### src/rtl/braille_pkg.sv
// -----------------------------------------------------------------------------
// braille_pkg
// Shared definitions for the Braille quiz controller:
//   - FSM state encoding (3-bit constants)
//   - default symbol count (letters A..J)
//   - packed A..J six-dot pattern table, bit0 = dot1 .. bit5 = dot6
// No ports; imported by braille_rom and braille_quiz_ctrl.
// -----------------------------------------------------------------------------
package braille_pkg;

    typedef logic [5:0] dots_t;

    localparam logic [2:0] ST_IDLE   = 3'd0;
    localparam logic [2:0] ST_SAMPLE = 3'd1;
    localparam logic [2:0] ST_WAIT   = 3'd2;
    localparam logic [2:0] ST_JUDGE  = 3'd3;
    localparam logic [2:0] ST_RESULT = 3'd4;

    localparam int NUM_SYMBOLS_DEF = 10;
    localparam int ROM_DEPTH       = 10;

    // Entry k lives at bits [6k +: 6]; letter A is the least significant entry.
    localparam logic [6*ROM_DEPTH-1:0] DOT_TABLE = {
        6'h1A,  // J
        6'h0A,  // I
        6'h13,  // H
        6'h1B,  // G
        6'h0B,  // F
        6'h11,  // E
        6'h19,  // D
        6'h09,  // C
        6'h03,  // B
        6'h01   // A
    };

endpackage

### src/rtl/braille_rom.sv
// -----------------------------------------------------------------------------
// braille_rom
// Combinational symbol-index to dot-pattern lookup.
// Ports:
//   idx   in   4   symbol index, 0 = A
//   dots  out  6   dot pattern; indices past the table give 6'h00
// -----------------------------------------------------------------------------
module braille_rom
    import braille_pkg::*;
(
    input  logic [3:0] idx,
    output dots_t      dots
);

    dots_t entry [0:15];

    // All 16 index values get an entry so the read never leaves the array.
    generate
        for (genvar gi = 0; gi < 16; gi++) begin : g_entry
            if (gi < ROM_DEPTH) begin : g_used
                assign entry[gi] = DOT_TABLE[gi*6 +: 6];
            end else begin : g_empty
                assign entry[gi] = 6'h00;
            end
        end
    endgenerate

    assign dots = entry[idx];

endmodule

### src/rtl/braille_quiz_ctrl.sv
// -----------------------------------------------------------------------------
// braille_quiz_ctrl
// Runs one Braille quiz round: draws an in-range symbol from the LFSR stream,
// presents its dot pattern, waits for the trainee entry, judges it and keeps a
// saturating score / attempt count.
// Optional feature macro: BRAILLE_TIMEOUT_EN (entry window of TIMEOUT_CYCLES
// clocks; without it WAIT_ENTRY waits forever and Timed_Out stays 0).
// Ports:
//   Clk           in   1        system clock, rising edge
//   Rst           in   1        asynchronous active-low reset
//   Rand_In       in   4        LFSR output
//   Start         in   1        request a new round
//   Dots_In       in   6        trainee entry, bit0 = dot1
//   Submit        in   1        entry valid this cycle
//   Clr_Score     in   1        synchronous clear of Score/Attempts
//   Target_Idx    out  4        current symbol index (0 = A)
//   Target_Dots   out  6        dot pattern of Target_Idx
//   Busy          out  1        round in progress (SAMPLE/WAIT_ENTRY/JUDGE)
//   Result_Valid  out  1        one-cycle strobe, Correct/Timed_Out valid
//   Correct       out  1        last judged entry matched
//   Timed_Out     out  1        last round ended by timeout
//   Score         out  SCORE_W  correct answers, saturating
//   Attempts      out  SCORE_W  judged rounds, saturating
// -----------------------------------------------------------------------------
module braille_quiz_ctrl
    import braille_pkg::*;
#(
    parameter int NUM_SYMBOLS = NUM_SYMBOLS_DEF,
    parameter int SCORE_W     = 8
`ifdef BRAILLE_TIMEOUT_EN
    ,
    parameter int TIMEOUT_CYCLES = 1000
`endif
)
(
    input  logic               Clk,
    input  logic               Rst,
    input  logic [3:0]         Rand_In,
    input  logic               Start,
    input  logic [5:0]         Dots_In,
    input  logic               Submit,
    input  logic               Clr_Score,
    output logic [3:0]         Target_Idx,
    output logic [5:0]         Target_Dots,
    output logic               Busy,
    output logic               Result_Valid,
    output logic               Correct,
    output logic               Timed_Out,
    output logic [SCORE_W-1:0] Score,
    output logic [SCORE_W-1:0] Attempts
);

    localparam logic [3:0]         SYM_MAX = 4'(NUM_SYMBOLS);
    localparam logic [SCORE_W-1:0] SAT_MAX = {SCORE_W{1'b1}};
    localparam logic [SCORE_W-1:0] ONE     = SCORE_W'(1);

    logic [2:0]         state_reg, state_next;
    logic [3:0]         target_idx_reg;
    dots_t              target_dots_reg;
    dots_t              entry_reg;
    logic               result_valid_reg;
    logic               correct_reg;
    logic               timed_out_reg;
    logic [SCORE_W-1:0] score_reg;
    logic [SCORE_W-1:0] attempts_reg;

    logic [3:0] rand_idx;
    dots_t      rom_dots;
    logic       rand_ok;
    logic       timeout_hit;
    logic       judged_correct;

    // Rand_In = k selects symbol k-1; 0 and values past the symbol count are redrawn.
    assign rand_ok  = (Rand_In != 4'd0) && (Rand_In <= SYM_MAX);
    assign rand_idx = Rand_In - 4'd1;

    braille_rom u_rom (
        .idx  (rand_idx),
        .dots (rom_dots)
    );

`ifdef BRAILLE_TIMEOUT_EN
    localparam int               TMO_W    = $clog2(TIMEOUT_CYCLES + 1);
    localparam logic [TMO_W-1:0] TMO_LOAD = TMO_W'(TIMEOUT_CYCLES - 1);

    logic [TMO_W-1:0] tmo_cnt_reg;
    logic             tmo_hit_reg;
    logic             tmo_expire;

    // Expiry only when the counter is spent and the trainee did not submit in that cycle.
    assign tmo_expire  = (state_reg == ST_WAIT) && !Submit && (tmo_cnt_reg == '0);
    assign timeout_hit = tmo_hit_reg;

    always_ff @(posedge Clk or negedge Rst) begin
        if (!Rst) begin
            tmo_cnt_reg <= '0;
            tmo_hit_reg <= 1'b0;
        end else if (state_reg == ST_SAMPLE && rand_ok) begin
            tmo_cnt_reg <= TMO_LOAD;
            tmo_hit_reg <= 1'b0;
        end else if (state_reg == ST_WAIT) begin
            if (Submit) begin
                tmo_hit_reg <= 1'b0;
            end else if (tmo_expire) begin
                tmo_hit_reg <= 1'b1;
            end else begin
                tmo_cnt_reg <= tmo_cnt_reg - TMO_W'(1);
            end
        end
    end
`else
    logic tmo_expire;

    assign tmo_expire  = 1'b0;
    assign timeout_hit = 1'b0;
`endif

    assign judged_correct = !timeout_hit && (entry_reg == target_dots_reg);

    always_comb begin
        state_next = state_reg;
        case (state_reg)
            ST_IDLE:   if (Start) state_next = ST_SAMPLE;
            ST_SAMPLE: if (rand_ok) state_next = ST_WAIT;
            ST_WAIT:   if (Submit || tmo_expire) state_next = ST_JUDGE;
            ST_JUDGE:  state_next = ST_RESULT;
            ST_RESULT: state_next = ST_IDLE;
            default:   state_next = ST_IDLE;
        endcase
    end

    always_ff @(posedge Clk or negedge Rst) begin
        if (!Rst) begin
            state_reg        <= ST_IDLE;
            target_idx_reg   <= 4'd0;
            target_dots_reg  <= 6'h00;
            entry_reg        <= 6'h00;
            result_valid_reg <= 1'b0;
            correct_reg      <= 1'b0;
            timed_out_reg    <= 1'b0;
            score_reg        <= '0;
            attempts_reg     <= '0;
        end else begin
            state_reg <= state_next;

            // The strobe is registered off RESULT, so it lands two edges after
            // the edge that captured Submit.
            result_valid_reg <= (state_reg == ST_RESULT);

            if (state_reg == ST_SAMPLE && rand_ok) begin
                target_idx_reg  <= rand_idx;
                target_dots_reg <= rom_dots;
            end

            if (state_reg == ST_WAIT && Submit) begin
                entry_reg <= Dots_In;
            end

            if (state_reg == ST_JUDGE) begin
                correct_reg   <= judged_correct;
                timed_out_reg <= timeout_hit;
            end

            // A clear overrides any increment landing on the same edge.
            if (Clr_Score) begin
                score_reg    <= '0;
                attempts_reg <= '0;
            end else if (state_reg == ST_JUDGE) begin
                if (attempts_reg != SAT_MAX) begin
                    attempts_reg <= attempts_reg + ONE;
                end
                if (judged_correct && score_reg != SAT_MAX) begin
                    score_reg <= score_reg + ONE;
                end
            end
        end
    end

    assign Target_Idx   = target_idx_reg;
    assign Target_Dots  = target_dots_reg;
    assign Busy         = (state_reg == ST_SAMPLE) || (state_reg == ST_WAIT) ||
                          (state_reg == ST_JUDGE);
    assign Result_Valid = result_valid_reg;
    assign Correct      = correct_reg;
    assign Timed_Out    = timed_out_reg;
    assign Score        = score_reg;
    assign Attempts     = attempts_reg;

endmodule

### config.mk
export PLATFORM = asap7
export DESIGN_NAME = braille_quiz_ctrl
export DESIGN_NICKNAME = d
export VERILOG_FILES = /design/src/rtl/braille_pkg.sv /design/src/rtl/braille_rom.sv /design/src/rtl/braille_quiz_ctrl.sv
export SDC_FILE = /design/constraint.sdc
export NUM_CORES = 1
export LEC_CHECK = 0
export BUFFER_PORTS_ARGS = -buffer_cell BUFx4_ASAP7_75t_R
export CORE_ASPECT_RATIO = 0.8
export CORE_MARGIN = 1
export CORE_UTILIZATION = 30
export CORNER = BC
export CTS_CLUSTER_SIZE = 12
export DETAILED_ROUTE_END_ITERATION = 6
export GPL_TIMING_DRIVEN = 0
export HOLD_SLACK_MARGIN = 2.0
export SLEW_MARGIN = 10
export SYNTH_ARGS = -nofsm -noshare
export SYNTH_HDL_FRONTEND = slang
export SYNTH_SLANG_ARGS = --single-unit
### constraint.sdc
# times in ps, capacitances in fF
create_clock -name Clk -period 460 [get_ports Clk]
set_input_delay 23 -clock Clk [delete_from_list [all_inputs] [get_ports Clk]]
set_output_delay 23 -clock Clk [all_outputs]
set_load 0.5 [all_outputs]
Yosys cells after proc, flatten, opt, wreduce, memory -nomap -nowiden:

Memory sizes are Yosys's and may differ from the RTL's. A register that Yosys moved wholly into a read port is not among the register bits.
Cells that the tools add are included.

* flip-flop bits (word level): 31
* output and inout bits: 30
* input port bits: 15
* ROM bits: 96
* word-level logic and storage cells: 48
* memories: 1

Memory list
* (name not given): words 16, width 6, read ports 1, clocked after Yosys merged registers in 1, write ports 0, line braille_rom.sv:28 `assign dots = entry[idx];`

* $add $sub $neg: 3
* bitwise logic cells: 1
* magnitude comparators: 1
* equality and inequality tests: 10
* reduce and logical (&&, ||, !) cells: 15
* muxes and demuxes: 10

Operator list (number)
* two-way mux 8 bit: 6
* adder 8 x 1 -> 8 bit, second input constant: 2
* != test 8 bit, second input constant: 2
* case mux 3 bit (4 select lines): 1
* two-way mux 3 bit: 3
* == test 3 x 2 -> 1 bit, second input constant: 2
* == test 6 bit: 1
* != test 2 bit, second input constant: 3
* nonzero test 2 bit: 3
* NOT 4 -> 5 bit: 1
* <= comparator 4 bit, second input constant: 1
* logical AND 1 bit: 4
* AND reduction 2 bit: 2
* nonzero test 4 bit: 1
* subtractor 4 x 1 -> 4 bit, second input constant: 1
* == test 3 x 1 -> 1 bit, second input constant: 1
* == test 3 bit, second input constant: 1
* zero test 3 bit: 1
* AND reduction 3 bit: 1
* logical OR 1 bit: 2
* zero test 1 bit: 1

Depth between registers and ports, before layout:

Gate-level depths: netlist of the first run.

* depth after elaboration: 5
* mapped depth: 7
* gate-level depth less buffers: 6

By module:

Synthesis of the first run repeated with hierarchy kept, for this count alone.

* cells, all modules: 247
* area, all modules: 33.490 µm²

Modules (own cells, without submodules)
* braille_quiz_ctrl: instances 1, area each 31.916 µm², sequential area each 14.026 µm², cells an instance 229
* braille_rom: instances 1, area each 1.575 µm², sequential area each 0.000 µm², cells an instance 18

Worst setup path before layout of the first run:

No wires, ideal clock.

* path type: register -> register
* start: register score_reg[1] (netlist: Score[1])
* end: register score_reg[4] (netlist: Score[4])
* path buffers: 0
* required time: 445.2 ps
* slack: 262.1 ps
* period minus slack after synthesis: 197.9 ps
* stages on the path, launching flop included: 6
* library setup time: 14.8 ps
* data arrival time: 183.2 ps
* cell sequence: DFFASRHQNx1 > OR3x2 > OR5x1 > AND5x2 > NAND2x1 > AND3x2

* longest elaborated chain between the ends: 4
* elaborated cells on any way between the ends: 8
* classes of those cells: add/sub: 1; eq/ne: 1; mux: 3; reduce/logical: 3

Ends and longest elaborated chain
* from (decl): line braille_quiz_ctrl.sv:64 `logic [SCORE_W-1:0] score_reg;`
* from (signal assigned): line braille_quiz_ctrl.sv:173 `score_reg <= score_reg + ONE;`
* adder 8 x 1 -> 8 bit / != test 8 bit (equally long branches): line braille_quiz_ctrl.sv:173, braille_quiz_ctrl.sv:172
* two-way mux 8 bit / logical AND 1 bit (equally long branches): line braille_quiz_ctrl.sv:172 `if (judged_correct && score_reg != SAT_MAX) begin`
* two-way mux 8 bit / nonzero test 2 bit (equally long branches)
* two-way mux 8 bit / AND reduction 2 bit (equally long branches)

Parallel ways exist; a longest one is shown, timed or not. The select of a mux whose other input is x is not followed.
A chain may end at the register's enable or synchronous reset.

Worst setup path after layout of the first run:

Ends and elaborated chain as after synthesis.

==> results of run 1 <==
where the power goes:
group          switching, W  total [W]  internal [W]
clock network     0.0000385  0.0000888     0.0000504
logic             0.0000772   0.000192      0.000115
registers         0.0000251   0.000158      0.000133
total              0.000141   0.000439      0.000298
layer usage:
layer / GRT usage / share of wire
M7: 0 / 0
M6: 0 / 0
M5: 0.0186 / 0.050
M4: 0.0192 / 0.064
M3: 0.0886 / 0.46
M2: 0.107 / 0.42
cell families (layout without fill, tap and decap cells):
family          count (synthesis)  in the layout
buf+inv                        48            102
xor+xnor                       10             10
flops                          35             35
compound gates                 36             36
simple gates                   71             71
other cells                     2             38
layout make-up:
| class | instances | area [um2] | share of cell area |
|---|---|---|---|
| Buffer | 11 | 0.991 | 0.0268 |
| Clock buffer | 7 | 0.919 | 0.0249 |
| Inverter | 37 | 1.71 | 0.0462 |
| Multi-Input combinational cell | 117 | 12.1 | 0.327 |
| Sequential cell | 35 | 13.3 | 0.359 |
| Tap cell | 62 | 1.81 | 0.0489 |
| Tie cell | 38 | 1.66 | 0.0450 |
| Timing Repair Buffer | 47 | 4.53 | 0.123 |
placed cells by master, fill, tap and decap left out, types with 2 or more instances in the layout:
master,instances
AND2x2,8
AND3x1,15
AND3x2,2
AO21x1,12
AO21x2,2
AOI21x1,5
BUFx2,15
BUFx3,3
BUFx4,43
BUFx6f,2
DFFASRHQNx1,35
INVx1,35
NAND2x1,8
NAND3x1,2
NOR2x1,11
OA211x2,2
OA21x2,9
OAI21x1,5
OR3x1,13
OR4x1,6
TIEHIx1,35
TIELOx1,3
XNOR2x2,9
path summary, 6_finish.rpt:
path                                      end  slack (ps)
worst max-delay path                 Score[4]         249
worst min register to register        Correct          39
max in group asynchronous            Score[7]         439
worst min-delay path              Attempts[7]           4
min in group asynchronous       Target_Idx[1]           4
worst max register to register       Score[4]         249
per-stage QoR:
step	util	instance area [um2]	power, W	std cells
5_1_grt	0.411	37.0	0.000456	354
4_1_cts	0.410	36.9	0.000442	353
3_3_place_gp	0.393	35.4	0.000351	338
2_1_floorplan	-	29.7	0.000300	238
3_5_place_dp	0.393	35.4	0.000353	338
6_report	0.411	37.0	0.000439	354
worst max-delay path, delay by kind of cell, from the launching register on:
kind | cells | cell delay [ps]
flops | 1 | 52
simple gates | 5 | 143
what timing repair did:
item / CTS / global route
hold endpoints to repair: 43 / 1
hold buffers: 8 / 1
resized for setup: 0 / 0
==> summary.md, run 1 <==
| Metric | Value |
|---|---|
| Diode count | 0 |
| Largest family of logic cells by synthesized area | simple AND/OR/NAND/NOR gates |
| Worst Setup Slack, final | 249 ps |
| Delay of the slowest critical-path stage | 52 ps |
| Initial DRC count | 58 |
| Register area share after synthesis | 0.472 |
| Wl on M2 | 218 um |
| Highest clock rate | roughly 4700 MHz |
| Synth area leader | DFFASRHQNx1 |
| TritonCTS clock tree | done |
| Worst path slowest cell | DFFASRHQNx1 |
| Tmin final | 211 ps |
| Largest net degree at the start of global routing | 36 |
| Wire per inst | about 1.5 um |
| Layout Nets | 307 |
| Top Ports | 45 |
| Yosys top cell area share | 0.472 |
| RSZ-0062 raised after global routing | false |
| Routed vias/inst | 5.60 |
| Final Max Tran Viols | 0 |
| Routed WL | 515 um |
| Global-route wire length before repair | 836 um |
| Clock skew | around 2.8 ps |
| Worst path cell trace | OR3x2, OR5x1, AND5x2, NAND2x1, AND3x2 |
| Total die area | 137 um2 |
| Status | complete, no violations |
| Core Box Area | 89.9 um2 |
| Die Width | roughly 13 um |
| Detailed-route via count | between 1500 and 2000 |
| Compound-Gate Fraction of Synth Area | 0.131 |
| Part of the cycle the worst path needs | 0.458 |
| Grt total ovfl | 0 |
| Slew margin rel. | 0.785 |
| DRC violation count after routing | 0 |
| Synth area leaders | DFFASRHQNx1 47%, INVx1 5.4%, XNOR2x2 5.1%, AND3x1 4.7%, OR3x1 4.0% |
| Adder and majority gate portion of the synthesized area | 0 |
| Post-route ant nets | 0 |
| TritonRoute pass-1 iters | 3 |
| Max Cap Viol | 0 |
| R2R cell count | 5 |
| # setup viols final | 0 |
| Layout cell share with drive strength beyond 1 | 0.349 |
| Clk slew on worst S/H paths | 16 ps |
| Fraction of registers with async set/reset | 1.00 |
| Area Overhead vs Synth | 31.4% |
| Max Fanout on Critical Path | 10 |
| Worst skew pair latency | approximately 40 ps |
| Hold Crit Depth | 3 |
| Pwr dens | approximately 12000 nW/um2 |
| Netlist cell types | 32 |
| Post-synthesis xor/xnor area fraction | 0.0575 |
| VDD IR-drop max | between 0.002 and 0.003 V |
| All-Layer GR Usage | 0.0474 |
| Pre-CTS WS | ~250 ps |
| Number of global-route vias before repair | 1821 |
| Root Buffer | BUFx4 |
| Final hold violation count | 0 |
| Gpl congestion | 0.531 |
| Simple-gate share of the synthesized area | 0.241 |
| Hold_sp | Clr_Score |
| Fillers | 473 |
| Mean Syn Cell Area | 0.139 um2 |
| Crit path launch type | register |
| Seq cells post-synth | 35 |
| Crit path launch | Score[1] |
| Leak pwr | 18.7 nW |
| M4 WL | 33 um |
| DIE HEIGHT | about 11 um |
| Worst Max-Slew Pin Slew | approximately 69 ps |
| CTS max path bufs | 2 |
| Reg2reg start | Score[1] |
| Initial core utilization | 0.313 |
| Synth Instances | roughly 200 |
| Routed length on M3 | roughly 240 um |
| CTS Buf Count | 5 |
| Setup TNS | 0 ps |
| CP endpoint kind | register |
| Commonest cells post-synth | 35 x DFFASRHQNx1, 35 x INVx1, 15 x AND3x1, 13 x OR3x1, 12 x AO21x1 |
| Final hold slack | 3.81 ps |
| Hold WC Path Type | in -> reg |
| Total of warnings raised by yosys | 1 |
| I/O Buffers | 38 |
| H-Tree Depth | 2 |
| Most used flip-flop cell after synthesis | DFFASRHQNx1 |
| CP arrival | 240 ps |
| DP Wirelength | 386 um |
| Crit Path Class | reg -> reg |
| Setup bufs post-CTS | 0 |
| Clock Sinks | 35 |
| Mapped Area | 28.1 um2 |
| WP data required | 490 ps |
| Row cnt | 31 |
No activity file was read; power rests on OpenSTA's default activity.
==> run 2: changes to the inputs <==
==> constraint.sdc (replaced) <==
# times in ps, capacitances in fF
create_clock -name Clk -period 190 [get_ports Clk]
set_input_delay 9.5 -clock Clk [delete_from_list [all_inputs] [get_ports Clk]]
set_output_delay 9.5 -clock Clk [all_outputs]
set_load 0.5 [all_outputs]
==> run 2 against run 1 <==
Combinational power increased to 2.7 times the previous value; sequential share of layout area decreased by 1.7 points; clock skew decreased by 0.059 ps; worst hold slack got worse by 1.7 ps; sequential power increased by 140%; die area unchanged; cell area increased by 5.0%; core utilization increased by 2.1 points; global-route usage increased by 0.14 points; non-clock buffer count increased by 19; largest cell class unchanged.
==> summary.md, run 2 (same netlist as run 1, synthesis figures left out) <==
| Metric | Value |
|---|---|
| Worst Max-Slew Pin Slew | 120 ps (+50.8 ps) |
| Wire per inst | 1.44 um (-1.2%) |
| All-Layer GR Usage | 0.0488 (+0.00135) |
| Tot Pwr | 0.00109 W (+150%) |
| Crit path launch type | register |
| Largest net degree at the start of global routing | 36 (unchanged) |
| Part of the cycle the worst path needs | 1.00 (+0.542) |
| Status | complete, no violations |
| Layout Cells excl Fill | 375 (+5.9%) |
| CP endpoint kind | register |
| # setup viols final | 0 (unchanged) |
| Total die area | 137 um2 (unchanged) |
| Routed vias/inst | 5.67 (+1.3%) |
| Pre-CTS WS | -18.4 ps (-270 ps) |
| Detailed-route via count | 2128 (+7.3%) |
| Max Cap Viol | 0 (unchanged) |
| CTS max path bufs | 2 (unchanged) |
| Crit Path Class | reg -> reg |
| WP data required | 218 ps (-272 ps) |
| Die Width | 12.8 um (unchanged) |
| Core Box Area | 89.9 um2 (unchanged) |
| DIE HEIGHT | 10.7 um (unchanged) |
| Buffer and inverter count on the worst path | 0 (unchanged) |
| DP Wirelength | 387 um (+0.18%) |
| Max Fanout on Critical Path | 5 (-5) |
| I/O Buffers | 38 (unchanged) |
| TritonCTS clock tree | done |
| Leak pwr | 20.5 nW (+9.8%) |
| Hold WC Path Type | in -> reg |
| Highest clock rate | 5260 MHz (+11%) |
| Commonest non-fill, non-tap cells in the layout | 43 x BUFx4, 35 x DFFASRHQNx1, 35 x TIEHIx1, 35 x INVx1, 24 x BUFx2 |
| Clk slew on worst S/H paths | 17 ps (about the same) |
| CTS Buf Count | 5 (unchanged) |
| Number of global-route vias before repair | 1981 (+8.8%) |
| TritonRoute pass-1 iters | 2 (-1) |
| H-Tree Depth | 2 (unchanged) |
| Root Buffer | BUFx4 |
| Most common cell after layout, fill and taps aside | BUFx4 |
| Initial DRC count | 73 (+26%) |
| Final hold violation count | 0 (unchanged) |
| Clock Sinks | 35 (unchanged) |
| Worst path cell trace | XNOR2x2, AND3x1, AND5x2, XNOR2x1, AND2x2 |
| Layout Nets | 327 (+6.5%) |
| DRC violation count after routing | 0 (unchanged) |
| Gpl congestion | 0.531 (unchanged) |
| Pwr dens | 28200 nW/um2 (+140%) |
| Gr busiest metal | M2 |
| Slew margin rel. | 0.626 (-0.159) |
| Initial core utilization | 0.313 (unchanged) |
| Tmin final | 190 ps (-20.6 ps) |
| M3 Use GR | 0.0932 (+0.00458) |
| Post-route ant nets | 0 (unchanged) |
| Final hold slack | 2.11 ps (-1.70 ps) |
| Delay of the slowest critical-path stage | 51 ps (about the same) |
| Row cnt | 31 (unchanged) |
| Grt total ovfl | 0 (unchanged) |
| RSZ-0062 raised after global routing | true |
| Clock skew | 2.71 ps (-0.0588 ps) |
| Worst path slowest cell | DFFASRHQNx1 |
| CP arrival | 218 ps (-23 ps) |
| Placed Instances | 338 (unchanged) |
| Placed Area | 35.4 um2 (unchanged) |
| Area Overhead vs Synth | 38.0% |
| Final Max Tran Viols | 0 (unchanged) |
| Layout cell share with drive strength beyond 1 | 0.393 (+0.0437) |
| Diode count | 0 (unchanged) |
| Fin area | 38.8 um2 (+5.0%) |
| Routed WL | 539 um (+4.7%) |
| M4 usage | 0.0169 (-0.00233) |
| VDD IR-drop max | 0.00720 V (+170%) |
| M2 global-route usage | 0.107 (about the same) |
| Global-route wire length before repair | 869 um (+3.9%) |
| Worst skew pair latency | 41 ps (about the same) |
| Top delay family on crit path | simple AND/OR/NAND/NOR gates |
| Top Ports | 45 (unchanged) |
| Worst Setup Slack, final | 0.0462 ps (-249 ps) |
-- run 2: cell count changes in the layout (fill, tap and decap cells not counted), sizes merged --
cell,before,now
AND5,2,3
BUF,65,85
-- run 2: metal layers --
layer  part of all wire  wire length, um
M2                 0.40              216
M3                 0.46              250
M4                0.071               38
M5                0.061               33
M6                    0                0
M7                    0                0
-- run 2: final cells by class --
type | instances | area, um2
tap | 62 | 1.81
multi-input combinational | 118 | 12.4
inverter | 37 | 1.71
buffer | 11 | 1.01
tie | 38 | 1.66
clock buffer | 8 | 0.933
sequential | 35 | 13.3
timing repair buffer | 66 | 6.07
fill | 481 | 51.1
-- run 2: worst register-to-register path, stage by stage, from the launching register on --
cell and delay (ps):
DFFASRHQNx1 51, XNOR2x2 28, AND3x1 24, AND5x2 40, XNOR2x1 19, AND2x2 16
-- run 2: through the flow --
stage	setup TNS, ps	utilization
floorplan	-35.2	-
global placement	-95.7	0.393
detailed placement	-96.7	0.393
CTS	-0.926	0.429
global route	-13.3	0.432
finish	0	0.432
-- run 2: final timing paths --
check | start | end | slack, ps | depth (start not counted)
min in group asynchronous | Rst | Target_Idx[1] | 11 | 3
min | Clr_Score | Score[7] | 2 | 4
max | Target_Dots[0] | Score[0] | 0.05 | 5
max reg2reg | Target_Dots[0] | Score[0] | 0.05 | 5
min reg2reg | Correct | Correct | 38 | 1
max in group asynchronous | Rst | Score[3] | 150 | 3
-- run 2: what timing repair did --
action	CTS	global route
hold buffers	18	0
cloned	1	0
setup endpoints to repair	8	14
setup buffers	8	2
pin swaps	2	2
hold endpoints to repair	48	0
gates resized for setup	1	1
-- run 2: report_power, final --
part           internal, W  switching, W  leakage [nW]
clock             0.000117     0.0000928         0.728
sequential        0.000322     0.0000519          3.78
combinational     0.000298      0.000212          16.0
==> run 3: changes to the inputs <==
--- a/config.mk
+++ b/config.mk
@@ -12,7 +12,6 @@
 export CORNER = BC
 export CTS_CLUSTER_SIZE = 12
 export DETAILED_ROUTE_END_ITERATION = 6
-export GPL_TIMING_DRIVEN = 0
 export HOLD_SLACK_MARGIN = 2.0
 export SLEW_MARGIN = 10
 export SYNTH_ARGS = -nofsm -noshare
==> run 3 against run 2 <==
Die area unchanged; maximum frequency up 2.3%; register-to-register slack better by 4 ps; sequential power barely moved; via count grew 1.4%; clock skew decreased by 0.17 ps; core utilization increased by 0.70 points; worst hold slack better by 0.69 ps; flip-flop and latch count did not move; largest power group unchanged; first-iteration DRC count down 26%; non-clock buffer count is 5 higher; critical path depth rose by 1.
==> summary.md, run 3 (same netlist as run 1, synthesis figures left out) <==
| Metric | Value |
|---|---|
| Status | complete, no violations |
| Top delay family on crit path | simple AND/OR/NAND/NOR gates |
| Hold WC Path Type | in -> reg |
| Part of the cycle the worst path needs | 0.977 (-0.0224) |
| Clock Sinks | 35 (unchanged) |
| Root Buffer | BUFx4 |
| VDD IR-drop max | 0.00672 V (-6.7%) |
| Crit Path Class | reg -> reg |
| Diode count | 0 (unchanged) |
| WP data required | 218 ps (about the same) |
| Final hold slack | 2.80 ps (+0.687 ps) |
| Pwr dens | 28000 nW/um2 (-0.60%) |
| Highest clock rate | 5390 MHz (+2.3%) |
| TritonCTS clock tree | done |
| Most common cell after layout, fill and taps aside | BUFx4 |
| Grt total ovfl | 0 (unchanged) |
| I/O Buffers | 41 (+7.9%) |
| Max Cap Viol | 0 (unchanged) |
| Layout cell share with drive strength beyond 1 | 0.412 (+0.0190) |
| CP endpoint kind | register |
| Worst skew pair latency | 41 ps (about the same) |
| Layout Cells excl Fill | 380 (+1.3%) |
| All-Layer GR Usage | 0.0505 (+0.00166) |
| Worst Max-Slew Pin Slew | 121 ps (+1.35 ps) |
| Total die area | 137 um2 (unchanged) |
| Worst path slowest cell | DFFASRHQNx1 |
| R2R cell count | 6 (+1) |
| CP arrival | 214 ps (-4 ps) |
| Tmin final | 186 ps (-4.26 ps) |
| R2R Path End | Attempts[2] |
| Buffer and inverter count on the worst path | 2 (+2) |
| Final hold violation count | 0 (unchanged) |
| Routed vias/inst | 5.68 (about the same) |
| DRC violation count after routing | 0 (unchanged) |
| CTS Buf Count | 5 (unchanged) |
| Clk slew on worst S/H paths | 17 ps (about the same) |
| Final Max Tran Viols | 0 (unchanged) |
| H-Tree Depth | 2 (unchanged) |
| Die Width | 12.8 um (unchanged) |
| Placed Area | 36.8 um2 (+3.9%) |
| Detailed-route via count | 2158 (+1.4%) |
| TritonRoute pass-1 iters | 2 (unchanged) |
| Layout Utilization | 0.438 (+0.00697) |
| Delay of the slowest critical-path stage | 47 ps (-4 ps) |
| Global-route wire length before repair | 902 um (+3.8%) |
| Leak pwr | 21.6 nW (+5.4%) |
| DP Wirelength | 414 um (+7.0%) |
| Register-to-register setup slack | 4 ps (+4 ps) |
| Crit path launch | state_reg[2] |
| CP Depth | 6 (+1) |
| Placed Instances | 353 (+4.4%) |
| Max Fanout on Critical Path | 7 (+2) |
| Initial core utilization | 0.313 (unchanged) |
| Layout Nets | 332 (+1.5%) |
| Worst path cell trace | INVx2, OR3x2, BUFx6f, OR4x1, XNOR2x2, AND2x2 |
| Largest net degree at the start of global routing | 36 (unchanged) |
| # setup viols final | 0 (unchanged) |
| Critical path destination | Attempts[2] |
| Area Overhead vs Synth | 40.2% |
| Reg2reg start | state_reg[2] |
| Gpl congestion | 0.520 (-2.1%) |
| Crit path launch type | register |
| Slew margin rel. | 0.622 (-0.00421) |
| Fin area | 39.4 um2 (+1.6%) |
| Clock skew | 2.54 ps (-0.166 ps) |
| Top Ports | 45 (unchanged) |
| Wire per inst | 1.42 um (-0.95%) |
| Routed WL | 541 um (+0.37%) |
| Row cnt | 31 (unchanged) |
| Commonest non-fill, non-tap cells in the layout | 46 x BUFx4, 35 x DFFASRHQNx1, 35 x TIEHIx1, 35 x INVx1, 22 x BUFx3 |
| CTS max path bufs | 2 (unchanged) |
| Number of global-route vias before repair | 2040 (+3.0%) |
| Core Box Area | 89.9 um2 (unchanged) |
| Initial DRC count | 54 (-26%) |
| Tot Pwr | 0.00111 W (+1.0%) |
| Setup bufs post-CTS | 0 (-8) |
| DIE HEIGHT | 10.7 um (unchanged) |
| Post-route ant nets | 0 (unchanged) |
| RSZ-0062 raised after global routing | false |
==> run 3: per-stage QoR <==
step	TNS (ps)	setup WS, ps
after floorplan	-35.2	-7.93
after CTS	0	1.58
final	0	4.31
after global routing	0	0.962
after detailed placement	0	0.968
after global placement	0	0.679
==> run 3: how the worst min path moves through the flow <==
stage / start / endpoint / slack [ps] / cells after the start
3_5_place_dp: Rst / Target_Idx[3] / 21 / 1
6_report: Clr_Score / Score[7] / 3 / 4
2_1_floorplan: Rst / Attempts[0] / -7 / 0
5_1_grt: Clr_Score / Score[7] / 3 / 4
3_3_place_gp: Rst / Target_Idx[1] / 21 / 1
4_1_cts: Clr_Score / Score[7] / 2 / 4
==> run 3: metal layers <==
metal  GRT usage  vias to the layer above  wire length (um)  share of wire
M1             -                      844                 -              -
M2         0.110                     1181               215           0.40
M3        0.0994                       99               255           0.47
M4        0.0207                       34                45          0.083
M5        0.0170                        0                25          0.046
M6             0                        0                 0              0
M7             0                        -                 0              0
==> run 3: power by group <==
group / total [W] / internal, W / switching [W]
combinational: 0.000528 / 0.000308 / 0.000220
sequential: 0.000373 / 0.000322 / 0.0000507
clock: 0.000204 / 0.000108 / 0.0000959
==> run 3: worst register-to-register path, delay by kind of cell, from the launching register on <==
family,cells,stage delay [ps]
buf+inv,2,26
flops,1,47
xor+xnor,1,24
simple gates,3,76
==> run 3: area by class of cell <==
cell class | instances | area (um2)
tap | 62 | 1.81
multi-input combinational | 118 | 12.5
sequential | 35 | 13.3
fill | 486 | 50.5
clock inverter | 1 | 0.0875
clock buffer | 7 | 0.816
tie | 38 | 1.66
inverter | 37 | 1.71
timing repair buffer | 82 | 7.57
==> run 3: what timing repair did <==
item                                    4_1_cts  5_1_grt
endpoints found under the setup margin        3        6
hold endpoints to repair                     46        0
pin swaps                                     1        2
cloned                                        1        0
gates resized for setup                       2        2
hold buffers                                 18        0
